--- src/rtl/bus_pkg.sv ---
`default_nettype none
// ============================================================================
//  Module      : bus_pkg
//  Description : Shared types, constants and helpers for the bus terminals.
//  Revision    : 1.0 - initial release
// ============================================================================
package bus_pkg;

  // Terminal address type; every packet carries one in its top byte.
  typedef logic [7:0] bus_id_t;

  // Widest packet the destination helper can accept.
  localparam int MAX_PKT_W = 256;
  typedef logic [MAX_PKT_W-1:0] pkt_t;

  // Field positions for the default 16-bit packet.
  localparam int PCKG_SZ = 16;
  localparam int DEST_HI = PCKG_SZ - 1;
  localparam int DEST_LO = PCKG_SZ - 8;

  // Destination that every terminal accepts, its own id notwithstanding.
  localparam bus_id_t BCAST_ID = 8'hFF;

  // Extract the destination byte from a zero-extended packet of width sz.
  function automatic bus_id_t dest_of(input pkt_t pkt, input int sz);
    return bus_id_t'(pkt >> (sz - 8));
  endfunction

endpackage : bus_pkg
`default_nettype wire

--- src/rtl/bus_fifo_mem.sv ---
`default_nettype none
// ============================================================================
//  Module      : bus_fifo_mem
//  Description : Register-array storage with one write port and a registered
//                head output. Pointer and occupancy control live in the parent.
//  Revision    : 1.0 - initial release
// ============================================================================
module bus_fifo_mem #(
  parameter int width = 16,
  parameter int depth = 8,
  parameter int aw    = 3
) (
  input  logic             clock,
  input  logic             reset,
  input  logic             we,
  input  logic [aw-1:0]    waddr,
  input  logic [width-1:0] wdata,
  input  logic [aw-1:0]    head_addr,
  input  logic             head_en,
  output logic [width-1:0] head
);

  logic [width-1:0] mem [depth];

  // Storage write; contents need no reset because occupancy gates every read.
  always_ff @(posedge clock) begin
    if (we) mem[waddr] <= wdata;
  end

  // Head register loads the entry that will be at the front after this edge,
  // forwarding the write data when that entry is being written right now.
  always_ff @(posedge clock or posedge reset) begin
    if (reset)        head <= '0;
    else if (head_en) head <= (we && (waddr == head_addr)) ? wdata : mem[head_addr];
  end

endmodule : bus_fifo_mem
`default_nettype wire

--- src/rtl/bus_src_fifo.sv ---
`default_nettype none
// ============================================================================
//  Module      : bus_src_fifo
//  Description : Per-terminal source FIFO feeding the parallel bus. Filters
//                self-addressed packets and keeps saturating drop counters.
//  Revision    : 1.0 - initial release
// ============================================================================
module bus_src_fifo
  import bus_pkg::*;
#(
  parameter int          pckg_sz = 16,
  parameter int          depth   = 8,
  parameter logic [7:0]  id      = 8'h00,
  parameter int          cnt_w   = 8
) (
  input  logic                       clock,
  input  logic                       reset,
  input  logic                       push,
  input  logic [pckg_sz-1:0]         D_push,
  output logic                       pndng,
  output logic [pckg_sz-1:0]         D_pop,
  input  logic                       pop,
  output logic                       full,
  output logic [$clog2(depth+1)-1:0] count,
  output logic [cnt_w-1:0]           ovf_cnt,
  output logic [cnt_w-1:0]           self_cnt
);

  localparam int AW = (depth > 1) ? $clog2(depth) : 1;
  localparam int CW = $clog2(depth + 1);

  logic [AW-1:0]    rd_ptr, wr_ptr, rd_nxt, wr_nxt;
  logic [CW-1:0]    count_q, count_nxt;
  logic             pndng_q, full_q;
  logic [cnt_w-1:0] ovf_q, self_q;
  bus_id_t          dest;
  logic             is_self, do_push, do_pop, ovf_hit, self_hit;

  // Pointers run 0..depth-1 and wrap, so depth need not be a power of two.
  function automatic logic [AW-1:0] ptr_inc(input logic [AW-1:0] p);
    return (p == AW'(depth - 1)) ? '0 : p + AW'(1);
  endfunction

  // Accept/drop decisions. A pop only counts when a packet is pending, which
  // lets a full FIFO take a push in the same cycle its head is consumed.
  always_comb begin
    dest     = dest_of(pkt_t'(D_push), pckg_sz);
    is_self  = (dest == id) && (dest != BCAST_ID);
    do_pop   = pop && pndng_q;
    do_push  = push && !is_self && (!full_q || pop);
    ovf_hit  = push && !is_self && full_q && !pop;
    self_hit = push && is_self;
    rd_nxt   = do_pop  ? ptr_inc(rd_ptr) : rd_ptr;
    wr_nxt   = do_push ? ptr_inc(wr_ptr) : wr_ptr;
    case ({do_push, do_pop})
      2'b10:   count_nxt = count_q + CW'(1);
      2'b01:   count_nxt = count_q - CW'(1);
      default: count_nxt = count_q;
    endcase
  end

  // Occupancy state and flags, all registered from the next-state values.
  always_ff @(posedge clock or posedge reset) begin
    if (reset) begin
      rd_ptr  <= '0;
      wr_ptr  <= '0;
      count_q <= '0;
      pndng_q <= 1'b0;
      full_q  <= 1'b0;
    end else begin
      rd_ptr  <= rd_nxt;
      wr_ptr  <= wr_nxt;
      count_q <= count_nxt;
      pndng_q <= (count_nxt != '0);
      full_q  <= (count_nxt == CW'(depth));
    end
  end

  // Drop statistics, held at all-ones once they get there.
  always_ff @(posedge clock or posedge reset) begin
    if (reset) begin
      ovf_q  <= '0;
      self_q <= '0;
    end else begin
      if (ovf_hit  && (ovf_q  != '1)) ovf_q  <= ovf_q  + cnt_w'(1);
      if (self_hit && (self_q != '1)) self_q <= self_q + cnt_w'(1);
    end
  end

  bus_fifo_mem #(
    .width (pckg_sz),
    .depth (depth),
    .aw    (AW)
  ) u_mem (
    .clock     (clock),
    .reset     (reset),
    .we        (do_push),
    .waddr     (wr_ptr),
    .wdata     (D_push),
    .head_addr (rd_nxt),
    .head_en   (count_nxt != '0),
    .head      (D_pop)
  );

  assign pndng    = pndng_q;
  assign full     = full_q;
  assign count    = count_q;
  assign ovf_cnt  = ovf_q;
  assign self_cnt = self_q;

endmodule : bus_src_fifo
`default_nettype wire
--- config.mk ---
export PLATFORM = asap7
export DESIGN_NAME = bus_src_fifo
export DESIGN_NICKNAME = d
export VERILOG_FILES = /design/src/rtl/bus_pkg.sv /design/src/rtl/bus_fifo_mem.sv /design/src/rtl/bus_src_fifo.sv
export SDC_FILE = /design/constraint.sdc
export NUM_CORES = 1
export LEC_CHECK = 0
export BUFFER_PORTS_ARGS = -buffer_cell BUFx2_ASAP7_75t_R
export CORE_ASPECT_RATIO = 0.6
export CORE_MARGIN = 2
export CORE_UTILIZATION = 38
export CORNER = BC
export CTS_CLUSTER_SIZE = 14
export DETAILED_ROUTE_END_ITERATION = 8
export PLACE_DENSITY = 0.62
export SETUP_SLACK_MARGIN = 15.0
export SLEW_MARGIN = 15
export SYNTH_ARGS = -nofsm -noshare
export SYNTH_HDL_FRONTEND = slang
export SYNTH_SLANG_ARGS = --single-unit
--- constraint.sdc ---
# times in ps, capacitances in fF
create_clock -name clock -period 386 [get_ports clock]
set_clock_uncertainty 10 [all_clocks]
set_input_delay 57.9 -clock clock [delete_from_list [all_inputs] [get_ports clock]]
set_output_delay 57.9 -clock clock [all_outputs]
set_load 1 [all_outputs]
==> results by group, run 1 <==
Run status
  – Status: complete, no violations

Synth
  – Simple-gate share of the synthesized area: 21.55%
  – Post-Synthesis Cells: 1009
  – Sequential share of the synthesized area: 38.42%
  – Ys flop type: DFFHQNx1
  – Largest family of logic cells by synthesized area: compound AO/OA/AOI/OAI gates
  – Xor and xnor area share after synthesis: 1.939%
  – Compound-Gate Fraction of Synth Area: 29.92%
  – Mapped Area: 140.6 um^2
  – Post-synth ARST share: 25.58%
  – Adder-Cell Fraction of Synth Area: 0.1452%
  – Yosys reg bits: 172
  – Mapped Avg Cell Area: 0.1393 um^2
  – Netlist cell types: 41
  – Synthesis warning total: 1

Critical path
  – WP data arrival: 358 ps
  – Worst path max stage delay: 65 ps
  – Worst Setup Start Kind: flip-flop
  – Critical Path Fanout Max: 69
  – Worst Path Buf+Inv: 1
  – Kind of critical path: reg -> reg
  – CP endpoint kind: flip-flop
  – Launch point of the worst path: rd_ptr[0]
  – CP most frequent cell: OA31x2
  – Critical-path top delay cell: OR3x1
  – CP required: 422 ps
  – Worst-path cell chain: BUFx6f -> NOR2x1 -> AND3x1 -> OR3x1 -> AOI211x1 -> OA31x2 -> OA31x2
  – CP top delay family: simple AND/OR/NAND/NOR gates
  – Worst r2r src: rd_ptr[0]

Floorplanning
  – Die Height: 18.90 um
  – I/O Pins: 58
  – DIE WIDTH: 28.83 um
  – Die footprint: 544.9 um^2
  – Core outline area: 360.6 um^2
  – Initial cell density of the core: 38.99%
  – # rows: 54

Detailed routing
  – Final wirelength: 3140 um
  – M4 WL: 308 um
  – Sum of routed wire segments on M2: 1397 um
  – Initial DRC count: 351
  – M3 wire len: 1371 um
  – Vias per cell: 8.566
  – Via Count: 10.02k
  – Drc violations: 0
  – Avg WL per Cell: 2.684 um
  – Final ANT Viol Nets: 0
  – 1st-pass router iterations: 4

STA
  – Fin crit share: 83.52%
  – Peak Freq: 3102 MHz
  – Fin crit period: 322.4 ps
  – Final Hold Viols: 0
  – Worst Max-Slew Pin Slew: 156.7 ps
  – Worst slew margin: 51.04%
  – Max-slew violation count: 0
  – Unrepaired setup endpoints after global routing: no
  – Final setup viols: 0
  – Final TNS setup: 0 ps
  – Worst hold margin: 9.777 ps

CTS
  – CTS Sinks: 172
  – Hold_buf cts: 0
  – Post-CTS Setup Bufs: 0
  – H-Tree Depth: 4
  – CTS root buf: BUFx8
  – CTS tree: built
  – CTS resizes: 0
  – Number of CTS-inserted buffers: 17
  – CTS clk-pin slew, worst paths: 11 ps
  – Clk Latency, worst-skew pair: 63 ps
  – Clk buf depth: 2

Power and ir drop
  – Clock Power Share: 19.3%
  – Max IR drop VDD: 9775 uV
  – Sequential share of power: 32.0%
  – PwrDens: 30890 nW/um^2
  – Comb pwr share: 48.7%
  – Psw: 1.686 mW
  – Sw Ratio: 35.63%
  – Internal power: 3.045 mW
  – LEAKAGE: 89.91 nW

Placement
  – Buffers on Ports: 57
  – Post-DP HPWL: 2077 um
  – Gpl congestion: 0.5422

Layout
  – Antenna fix cells: 0
  – Fillers: 1605
  – Nets: 1070
  – Commonest non-fill, non-tap cell in the layout: DFFHQNx1
  – Reg area: 54.00 um^2
  – Area Overhead vs Synth: 8.961%
  – Share of cells above drive strength 1: 35.12%
  – Most frequent cells in the layout: 128 x DFFHQNx1, 98 x OA21x2, 71 x NOR2x1, 71 x NAND2x1, 69 x AND4x1
  – Multi-input gate area in the final layout: 75.29 um^2
  – Final core utilization: 42.48%

Min path
  – Hold/Removal Path Class: in -> reg
  – Hold Startpoint: D_push[10]

GRT
  – Grt ovf: 0
  – GRT Total Usage: 6.823%
  – Largest net degree at the start of global routing: 71
  – Vias in the first global route: 8517
  – First-pass GRT wire length: 4805 um

Flow run
  – Max-cap violation count: 0
[per-stage QoR]
stage / setup WS [ps] / power (mW) / instances / cell area [um^2]
3_3_place_gp: 26.16 / 3.810 / 1138 / 144.3
5_1_grt: 63.82 / 4.875 / 1170 / 153.2
3_5_place_dp: 25.11 / 3.824 / 1138 / 144.3
4_1_cts: 81.26 / 4.731 / 1170 / 153.2
2_1_floorplan: 60.39 / 3.587 / 1052 / 142.5
6_report: 63.63 / 4.731 / 1170 / 153.2
[flip-flops by register name (all words and copies together) (netlist names)]
register / flops
wr_ptr: 3
full: 1
u_mem.mem: 128
self_cnt: 8
rd_ptr: 3
ovf_cnt: 8
count: 4
pndng: 1
u_mem.head: 16
[cells in the mapped netlist (all sizes together), types with 32 or more instances]
library cell	instances	area (um^2)
OR4	35	3.572
AO21	68	5.963
BUF	113	9.010
OA21	98	10.00
NAND2	71	6.211
DFFASRHQN	44	16.68
DFFHQN	128	37.32
AND4	69	7.042
AOI211	32	5.599
INV	50	2.231
OA211	66	7.698
NOR2	71	6.211
OA31	35	7.655
[cells by family after synthesis]
family	Yosys count
other	1
and+or+nand+nor	319
buffers and inverters	163
AOI/OAI and AO/OA	336
xor gates and xnor gates	17
adders and majority gates	1
DFF	172
[power by group through the flow]
stage | registers [mW] | clock network (mW) | logic, mW
2_1_floorplan | 1.49 | 0 | 2.10
3_3_place_gp | 1.53 | 0 | 2.28
3_5_place_dp | 1.53 | 0 | 2.29
4_1_cts | 1.51 | 0.918 | 2.30
5_1_grt | 1.53 | 0.941 | 2.40
6_report | 1.51 | 0.912 | 2.30
[final timing paths]
| kind | to | slack (ps) | cells after the start |
|---|---|---|---|
| max | u_mem.head[12] | 64 | 7 |
| min | u_mem.mem[0][10] | 10 | 2 |
| max reg2reg | u_mem.head[12] | 64 | 7 |
| min reg2reg | ovf_cnt[7] | 28 | 1 |
| max in group asynchronous | count[0] | 262 | 3 |
| min in group asynchronous | u_mem.head[9] | 24 | 2 |
[area by class of cell]
cell class                 count  share of cell area, %
multi-input combinational    673                  49.15
tap                          108                  2.056
timing repair buffer          91                  5.035
clock buffer                  26                  5.111
inverter                      50                  1.456
clock inverter                 6                 0.6758
tie                           44                  1.256
sequential                   172                  35.26
[routing by layer]
layer  global-route usage (%)  up-vias  part of all wire, %
M7                          0        -                    0
M6                          0        0                    0
M5                      1.451        2                  2.0
M4                      2.218       83                  9.8
M3                      11.80      611                   44
M2                      18.05     5631                   44
M1                          -     3695                    -
(Power assumes the default switching activity.)
==> inputs of run 2 (changes only) <==
Settings changed: PLACE_DENSITY 0.62 to 0.64.
Clock period 386 ps to 270 ps, I/O delays scaled along.
==> run 2 against run 1 <==
Against the previous run: largest power group unchanged; the flow now finishes with violations (setup timing); largest cell class unchanged; register-to-register slack worse by 67 ps; critical path type unchanged; non-clock buffer count is 66 higher; via count is 4.3% higher; sequential share of layout area is 1.4 points lower.
==> results by group, run 2 (synthesized netlist as in run 1, its figures left out) <==
Power and ir drop
  – LEAKAGE: 97.16 nW (was 89.91 nW)
  – PwrDens: 43700 nW/um^2 (was 30890 nW/um^2)
  – Max IR drop VDD: 10930 uV (was 9775 uV)

Placement
  – Area post-placement: 150.5 um^2 (was 144.3 um^2)
  – Gpl congestion: 0.5784 (was 0.5422)
  – Post-DP HPWL: 2440 um (was 2077 um)
  – Buffers on Ports: 57 (unchanged)
  – Pre-CTS WS: -40.43 ps (was 25.11 ps)

Critical path
  – Kind of critical path: reg -> reg (unchanged)
  – Worst r2r src: pndng (was rd_ptr[0])
  – Worst-path cell chain: BUFx6f -> BUFx4f -> OA211x2 -> OR4x1 -> OAI22x1 -> OA31x2 -> OA31x2 (was BUFx6f -> NOR2x1 -> AND3x1 -> OR3x1 -> AOI211x1 -> OA31x2 -> OA31x2)
  – Critical Path Fanout Max: 43 (was 69)
  – Worst Setup Start Kind: flip-flop (unchanged)
  – CP most frequent cell: OA31x2 (unchanged)
  – CP required: 309 ps (was 422 ps)
  – WP data arrival: 313 ps (was 358 ps)
  – Worst path max stage delay: 52 ps (was 65 ps)
  – CP endpoint kind: flip-flop (unchanged)
  – Launch point of the worst path: pndng (was rd_ptr[0])
  – Critical-path top delay cell: DFFASRHQNx1 (was OR3x1)

Detailed routing
  – Final wirelength: 3481 um (was 3140 um)
  – Avg WL per Cell: 2.814 um (was 2.684 um)
  – Via Count: 10.45k (was 10.02k)
  – Vias per cell: 8.446 (was 8.566)
  – Drc violations: 0 (unchanged)
  – M4 WL: 400 um (was 308 um)
  – 1st-pass router iterations: 4 (unchanged)
  – Sum of routed wire segments on M2: 1576 um (was 1397 um)
  – M3 wire len: 1453 um (was 1371 um)
  – Initial DRC count: 283 (was 351)
  – Final ANT Viol Nets: 0 (unchanged)

Floorplanning
  – Core outline area: 360.6 um^2 (unchanged)
  – Initial cell density of the core: 38.99% (unchanged)
  – DIE WIDTH: 28.83 um (unchanged)
  – Die footprint: 544.9 um^2 (unchanged)
  – # rows: 54 (unchanged)
  – I/O Pins: 58 (unchanged)
  – Die Height: 18.90 um (unchanged)

CTS
  – CTS clk-pin slew, worst paths: 11 ps (about the same)
  – Number of CTS-inserted buffers: 17 (unchanged)
  – Clk Latency, worst-skew pair: 62 ps (was 63 ps)
  – CTS root buf: BUFx8 (unchanged)
  – H-Tree Depth: 4 (unchanged)
  – CTS tree: built (unchanged)
  – CTS Sinks: 172 (unchanged)
  – Clk buf depth: 2 (unchanged)

STA
  – Worst hold margin: 5.287 ps (was 9.777 ps)
  – Fin crit period: 273.8 ps (was 322.4 ps)
  – Final TNS setup: -22.80 ps (was 0 ps)
  – Max-slew violation count: 0 (unchanged)
  – Final setup viols: 13 (was 0)
  – Final Hold Viols: 0 (unchanged)
  – Worst Max-Slew Pin Slew: 108.9 ps (was 156.7 ps)
  – Unrepaired setup endpoints after global routing: yes (was no)
  – Final setup margin: -3.810 ps (was 63.63 ps)
  – Fin crit share: 101.4% (was 83.52%)
  – Peak Freq: 3652 MHz (was 3102 MHz)
  – Worst slew margin: 65.98% (was 51.04%)

GRT
  – Largest net degree at the start of global routing: 46 (was 71)
  – Grt ovf: 0 (unchanged)
  – GRT Total Usage: 7.550% (was 6.823%)
  – Vias in the first global route: 8875 (was 8517)
  – First-pass GRT wire length: 5169 um (was 4805 um)

Layout
  – Antenna fix cells: 0 (unchanged)
  – Max reg flops: 128 (unchanged)
  – Commonest non-fill, non-tap cell in the layout: DFFHQNx1 (unchanged)
  – Final Cell Area: 159.6 um^2 (was 153.2 um^2)
  – Fillers: 1701 (was 1605)
  – Share of cells above drive strength 1: 39.24% (was 35.12%)
  – Biggest regs: u_mem.mem x128, u_mem.head x16 (unchanged)
  – Nets: 1137 (was 1070)
  – Area Overhead vs Synth: 13.52% (was 8.961%)
  – Most frequent cells in the layout: 128 x DFFHQNx1, 98 x OA21x2, 71 x NOR2x1, 70 x NAND2x1, 68 x BUFx2 (was 128 x DFFHQNx1, 98 x OA21x2, 71 x NOR2x1, 71 x NAND2x1, 69 x AND4x1)
  – Top reg by flops: u_mem.mem (unchanged)

Min path
  – Hold Startpoint: D_push[8] (was D_push[10])
  – Hold/Removal Path Class: in -> reg (unchanged)

Run status
  – Status: finished with violations (was complete, no violations)
  – Violated checks: setup timing

Flow run
  – Max-cap violation count: 0 (unchanged)
[run 2: cell types whose count changed in the layout (fill, tap and decap cells not counted), sizes merged]
cell / previous run / this run
INV: 54 / 58
CKINVDC: 2 / 0
BUF: 117 / 182
[run 2: metrics by stage]
| step | power, mW | utilization [%] | instances |
|---|---|---|---|
| floorplan | 5.135 | - | 1052 |
| global placement | 5.713 | 41.74 | 1191 |
| detailed placement | 5.744 | 41.74 | 1191 |
| CTS | 6.935 | 44.13 | 1234 |
| global route | 7.180 | 44.26 | 1237 |
| finish | 6.974 | 44.26 | 1237 |
[run 2: path summary, 6_finish.rpt]
check / endpoint / cells after the start / slack [ps]
max in group asynchronous: wr_ptr[2] / 4 / 204
min in group asynchronous: ovf_cnt[5] / 4 / 12
worst max register to register: u_mem.head[14] / 7 / -4
worst max-delay path: u_mem.head[14] / 7 / -4
worst min register to register: ovf_cnt[7] / 1 / 31
worst min-delay path: u_mem.mem[4][8] / 3 / 5
[run 2: cell type report]
cell class	count	area, um^2	share of cell area (%)
Tap cell	108	3.149	1.973
Clock buffer	25	6.882	4.312
Sequential cell	172	54.00	33.84
Timing Repair Buffer	157	15.25	9.556
Tie cell	44	1.925	1.206
Inverter	50	2.304	1.443
Multi-Input combinational cell	673	75.44	47.27
Timing Repair inverter	1	0.08748	0.05481
Clock inverter	7	0.5540	0.3472
[run 2: what timing repair did]
item                                    CTS  global route
setup buffers                             1             2
endpoints found under the setup margin   17            17
hold endpoints to repair                 50             0
hold buffers                              9             0
gates cloned                              1             1
resized for setup                        10             5
pin swaps                                13             4
[run 2: where the power goes]
| group | internal (mW) | total, mW | switching [mW] |
|---|---|---|---|
| combinational | 1.94 | 3.66 | 1.71 |
| sequential | 1.78 | 2.15 | 0.372 |
| clock | 0.737 | 1.17 | 0.429 |
[run 2: metal layers]
layer  track usage, %  share of wire, %
M5              1.342               1.5
M2              20.75                45
M7                  0                 0
M4              2.542                11
M6                  0                 0
M3              12.52                42
[run 2: worst max-delay path, delay by kind of cell (launching register included)]
kind,cells,cell delay [ps]
compound gates,4,91
buf+inv,2,57
flops,1,52
simple gates,1,28
==> inputs of run 3 (changes only) <==
Settings changed: SYNTH_HIERARCHICAL from default to 1, SYNTH_MINIMUM_KEEP_SIZE from default to 0.
==> run 3 against run 2 <==
Against the previous run: hold slack worse by 2.4 ps; the flow still finishes with violations (setup timing); critical path depth is 7 higher; combinational power is 12% lower; sequential share of layout area is 4.9 points higher; flip-flop and latch count stayed put; non-clock buffer count is 13 lower; sequential power hardly changed; power is 6.9% lower; wire length is 27% lower; clock power hardly changed; synthesized area is 15% lower.
==> results by group, run 3 <==
Power and ir drop
  – Psw: 2.250 mW (was 2.513 mW)
  – LEAKAGE: 84.16 nW (was 97.16 nW)
  – Max IR drop VDD: 11610 uV (was 10930 uV)
  – Sequential share of power: 32.9% (was 30.8%)
  – Total power: 6.491 mW (was 6.974 mW)
  – PwrDens: 46520 nW/um^2 (was 43700 nW/um^2)
  – Clock Power Share: 17.6% (was 16.7%)
  – Internal power: 4.241 mW (was 4.460 mW)
  – Sw Ratio: 34.66% (was 36.04%)
  – Comb pwr share: 49.4% (was 52.4%)

Layout
  – Max reg flops: 128 (unchanged)
  – Most frequent cells in the layout: 130 x AO21x1, 128 x DFFHQNx1, 103 x NOR2x1, 100 x NAND2x1, 70 x BUFx2 (was 128 x DFFHQNx1, 98 x OA21x2, 71 x NOR2x1, 70 x NAND2x1, 68 x BUFx2)
  – Multi-input gate area in the final layout: 57.36 um^2 (was 75.44 um^2)
  – Antenna fix cells: 0 (unchanged)
  – Share of cells above drive strength 1: 31.50% (was 39.24%)
  – Nets: 1027 (was 1137)
  – Commonest non-fill, non-tap cell in the layout: AO21x1 (was DFFHQNx1)
  – Fillers: 1454 (was 1701)
  – Area Overhead vs Synth: 16.30% (was 13.52%)
  – Biggest regs: u_mem/mem x128, u_mem/head x16 (was u_mem.mem x128, u_mem.head x16)
  – Reg area: 54.00 um^2 (unchanged)
  – Top reg by flops: u_mem/mem (was u_mem.mem)

Critical path
  – Launch point of the worst path: pndng (unchanged)
  – Worst-path cell chain: INVx1 -> AND2x2 -> NAND2x1 -> FAx1 -> NOR2x1 -> AND3x1 -> AO32x1 -> OA211x2 -> OAI21x1 -> INVx2 -> OR5x1 -> BUFx3 -> OA22x2 -> OA31x2 (was BUFx6f -> BUFx4f -> OA211x2 -> OR4x1 -> OAI22x1 -> OA31x2 -> OA31x2)
  – CP top delay family: compound AO/OA/AOI/OAI gates (unchanged)
  – Worst Path Buf+Inv: 3 (was 2)
  – Worst Setup Start Kind: flip-flop (unchanged)
  – Worst path max stage delay: 44 ps (was 52 ps)
  – Worst r2r src: pndng (unchanged)
  – CP required: 312 ps (was 309 ps)
  – Critical Path Fanout Max: 10 (was 43)
  – Critical-path top delay cell: DFFASRHQNx1 (unchanged)
  – Kind of critical path: reg -> reg (unchanged)
  – CP endpoint kind: flip-flop (unchanged)
  – WP data arrival: 381 ps (was 313 ps)

Detailed routing
  – Via Count: 8155 (was 10.45k)
  – Sum of routed wire segments on M2: 1161 um (was 1576 um)
  – Initial DRC count: 191 (was 283)
  – M3 wire len: 1090 um (was 1453 um)
  – Final wirelength: 2545 um (was 3481 um)
  – Drc violations: 0 (unchanged)
  – 1st-pass router iterations: 4 (unchanged)
  – Vias per cell: 7.288 (was 8.446)
  – Avg WL per Cell: 2.274 um (was 2.814 um)
  – Final ANT Viol Nets: 0 (unchanged)
  – M4 WL: 227 um (was 400 um)

GRT
  – GRT busiest layer: M2 (unchanged)
  – Routing usage on M2: 16.44% (was 20.75%)
  – Vias in the first global route: 6981 (was 8875)
  – Largest net degree at the start of global routing: 35 (was 46)
  – Grt M3 use: 10.96% (was 12.52%)
  – Grt ovf: 0 (unchanged)
  – M4 Use GR: 1.967% (was 2.542%)
  – First-pass GRT wire length: 3851 um (was 5169 um)
  – GRT Total Usage: 6.329% (was 7.550%)

Placement
  – Gpl congestion: 0.5570 (was 0.5784)
  – Post-DP HPWL: 1795 um (was 2440 um)
  – Pre-CTS WS: -95.98 ps (was -40.43 ps)
  – Buffers on Ports: 57 (unchanged)

Floorplanning
  – Die Height: 17.76 um (was 18.90 um)
  – Core outline area: 308.4 um^2 (was 360.6 um^2)
  – DIE WIDTH: 26.94 um (was 28.83 um)
  – Initial cell density of the core: 38.90% (was 38.99%)
  – I/O Pins: 58 (unchanged)
  – Die footprint: 478.5 um^2 (was 544.9 um^2)
  – # rows: 50 (was 54)

Synth
  – Post-Synthesis Cells: 867 (was 1009)
  – Ys flop type: DFFHQNx1 (unchanged)
  – Mapped Avg Cell Area: 0.1384 um^2 (was 0.1393 um^2)
  – Yosys reg bits: 172 (unchanged)
  – Post-synth ARST share: 25.58% (unchanged)
  – Netlist cell types: 45 (was 41)
  – Cells taking the most area after synthesis: DFFHQNx1 31%, DFFASRHQNx1 14%, AO21x1 9.5%, NOR2x1 7.5%, NAND2x1 7.3% (was DFFHQNx1 27%, DFFASRHQNx1 12%, OA21x2 7.1%, OA211x2 5.5%, OA31x2 5.4%)
  – Post-synth top area cell: DFFHQNx1 (unchanged)
  – Synth cell count leaders: 130 x AO21x1, 128 x DFFHQNx1, 103 x NOR2x1 (was 128 x DFFHQNx1, 100 x BUFx2, 98 x OA21x2)
  – Count leader, synth: AO21x1 (was DFFHQNx1)
  – Mapped Area: 120.0 um^2 (was 140.6 um^2)
  – Synthesis warning total: 33 (was 1)
  – Yosys top cell area share: 31.11% (was 26.55%)
  – Sequential share of the synthesized area: 45.02% (was 38.42%)

STA
  – Final setup viols: 17 (was 13)
  – Final TNS setup: -1070 ps (was -22.80 ps)
  – Fin crit share: 125.5% (was 101.4%)
  – Max-slew violation count: 0 (unchanged)
  – Final setup margin: -68.89 ps (was -3.810 ps)
  – Worst slew margin: 64.31% (was 65.98%)
  – Unrepaired setup endpoints after global routing: yes (unchanged)
  – Peak Freq: 2951 MHz (was 3652 MHz)
  – Final Hold Viols: 0 (unchanged)
  – Fin crit period: 338.9 ps (was 273.8 ps)
  – Worst Max-Slew Pin Slew: 114.2 ps (was 108.9 ps)

Run status
  – Violated checks: setup timing (unchanged)
  – Status: finished with violations (unchanged)

CTS
  – Post-CTS Setup Bufs: 0 (was 1)
  – Clk Latency, worst-skew pair: 65 ps (was 62 ps)
  – CTS root buf: BUFx8 (unchanged)
  – H-Tree Depth: 4 (unchanged)
  – CTS tree: built (unchanged)
  – CTS clk-pin slew, worst paths: 11 ps (about the same)
  – Clk buf depth: 2 (unchanged)
  – CTS Sinks: 172 (unchanged)
  – Number of CTS-inserted buffers: 17 (unchanged)

Flow run
  – Max-cap violation count: 0 (unchanged)

Min path
  – Hold/Removal Path Class: in -> reg (unchanged)
  – Hold Startpoint: D_push[0] (was D_push[8])
==> run 3: per-stage QoR <==
stage               hold slack, ps  cells  area, um^2  util, %
floorplan                    27.88    909       121.8        -
global placement             29.91   1075       131.0    42.47
detailed placement           29.67   1075       131.0    42.47
CTS                          2.721   1117       139.2    45.13
global route                 1.114   1119       139.5    45.24
finish                       2.858   1119       139.5    45.24
==> run 3: final timing paths <==
| kind | to | slack (ps) | cells past startpoint |
|---|---|---|---|
| worst max-delay path | u_mem/head[10] | -69 | 14 |
| worst min-delay path | u_mem/mem[1][0] | 3 | 3 |
| worst max register to register | u_mem/head[10] | -69 | 14 |
| worst min register to register | ovf_cnt[7] | 30 | 1 |
| max in group asynchronous | count[0] | 174 | 4 |
| min in group asynchronous | u_mem/head[7] | 6 | 3 |
==> run 3: power groups by stage <==
stage / clock network (mW) / logic [mW] / registers (mW)
detailed placement: 0 / 3.18 / 2.16
global placement: 0 / 3.16 / 2.17
finish: 1.14 / 3.21 / 2.14
CTS: 1.15 / 3.20 / 2.14
global route: 1.19 / 3.35 / 2.16
floorplan: 0 / 2.65 / 2.14
==> run 3: cell type report <==
| type | instances | area share, % |
|---|---|---|
| tap | 100 | 2.090 |
| multi-input combinational | 556 | 41.11 |
| timing repair buffer | 144 | 9.175 |
| sequential | 172 | 38.71 |
| clock inverter | 2 | 0.1359 |
| clock buffer | 30 | 5.142 |
| inverter | 71 | 2.257 |
| tie | 44 | 1.379 |
==> run 3: kinds of logic (layout without fill, tap and decap cells) <==
group | Yosys count | in the layout | synth area share [%]
fa+ha+maj | 1 | 1 | 0.1702
compound gates | 251 | 251 | 23.33
xor+xnor | 19 | 19 | 2.589
other cells | 2 | 44 | 0.07292
buf+inv | 138 | 247 | 7.231
flops | 172 | 172 | 45.02
simple gates | 284 | 285 | 21.58
==> run 3: tightest hold or removal path, cell delays in order <==
cell	delay, ps
BUFx2	11
BUFx2	19
AO21x1	18
==> run 3: layer usage <==
metal	vias to the layer above	share of wire [%]
M6	0	0
M7	-	0
M5	0	2.6
M2	4456	46
M3	478	43
M1	3142	-
M4	79	8.9
==> run 3: repair_timing <==
action,in CTS,in global routing
gates resized for setup,4,8
pin swaps,5,1
hold endpoints to repair,84,0
gates cloned,1,2
hold buffers,9,0
setup endpoints to repair,17,34
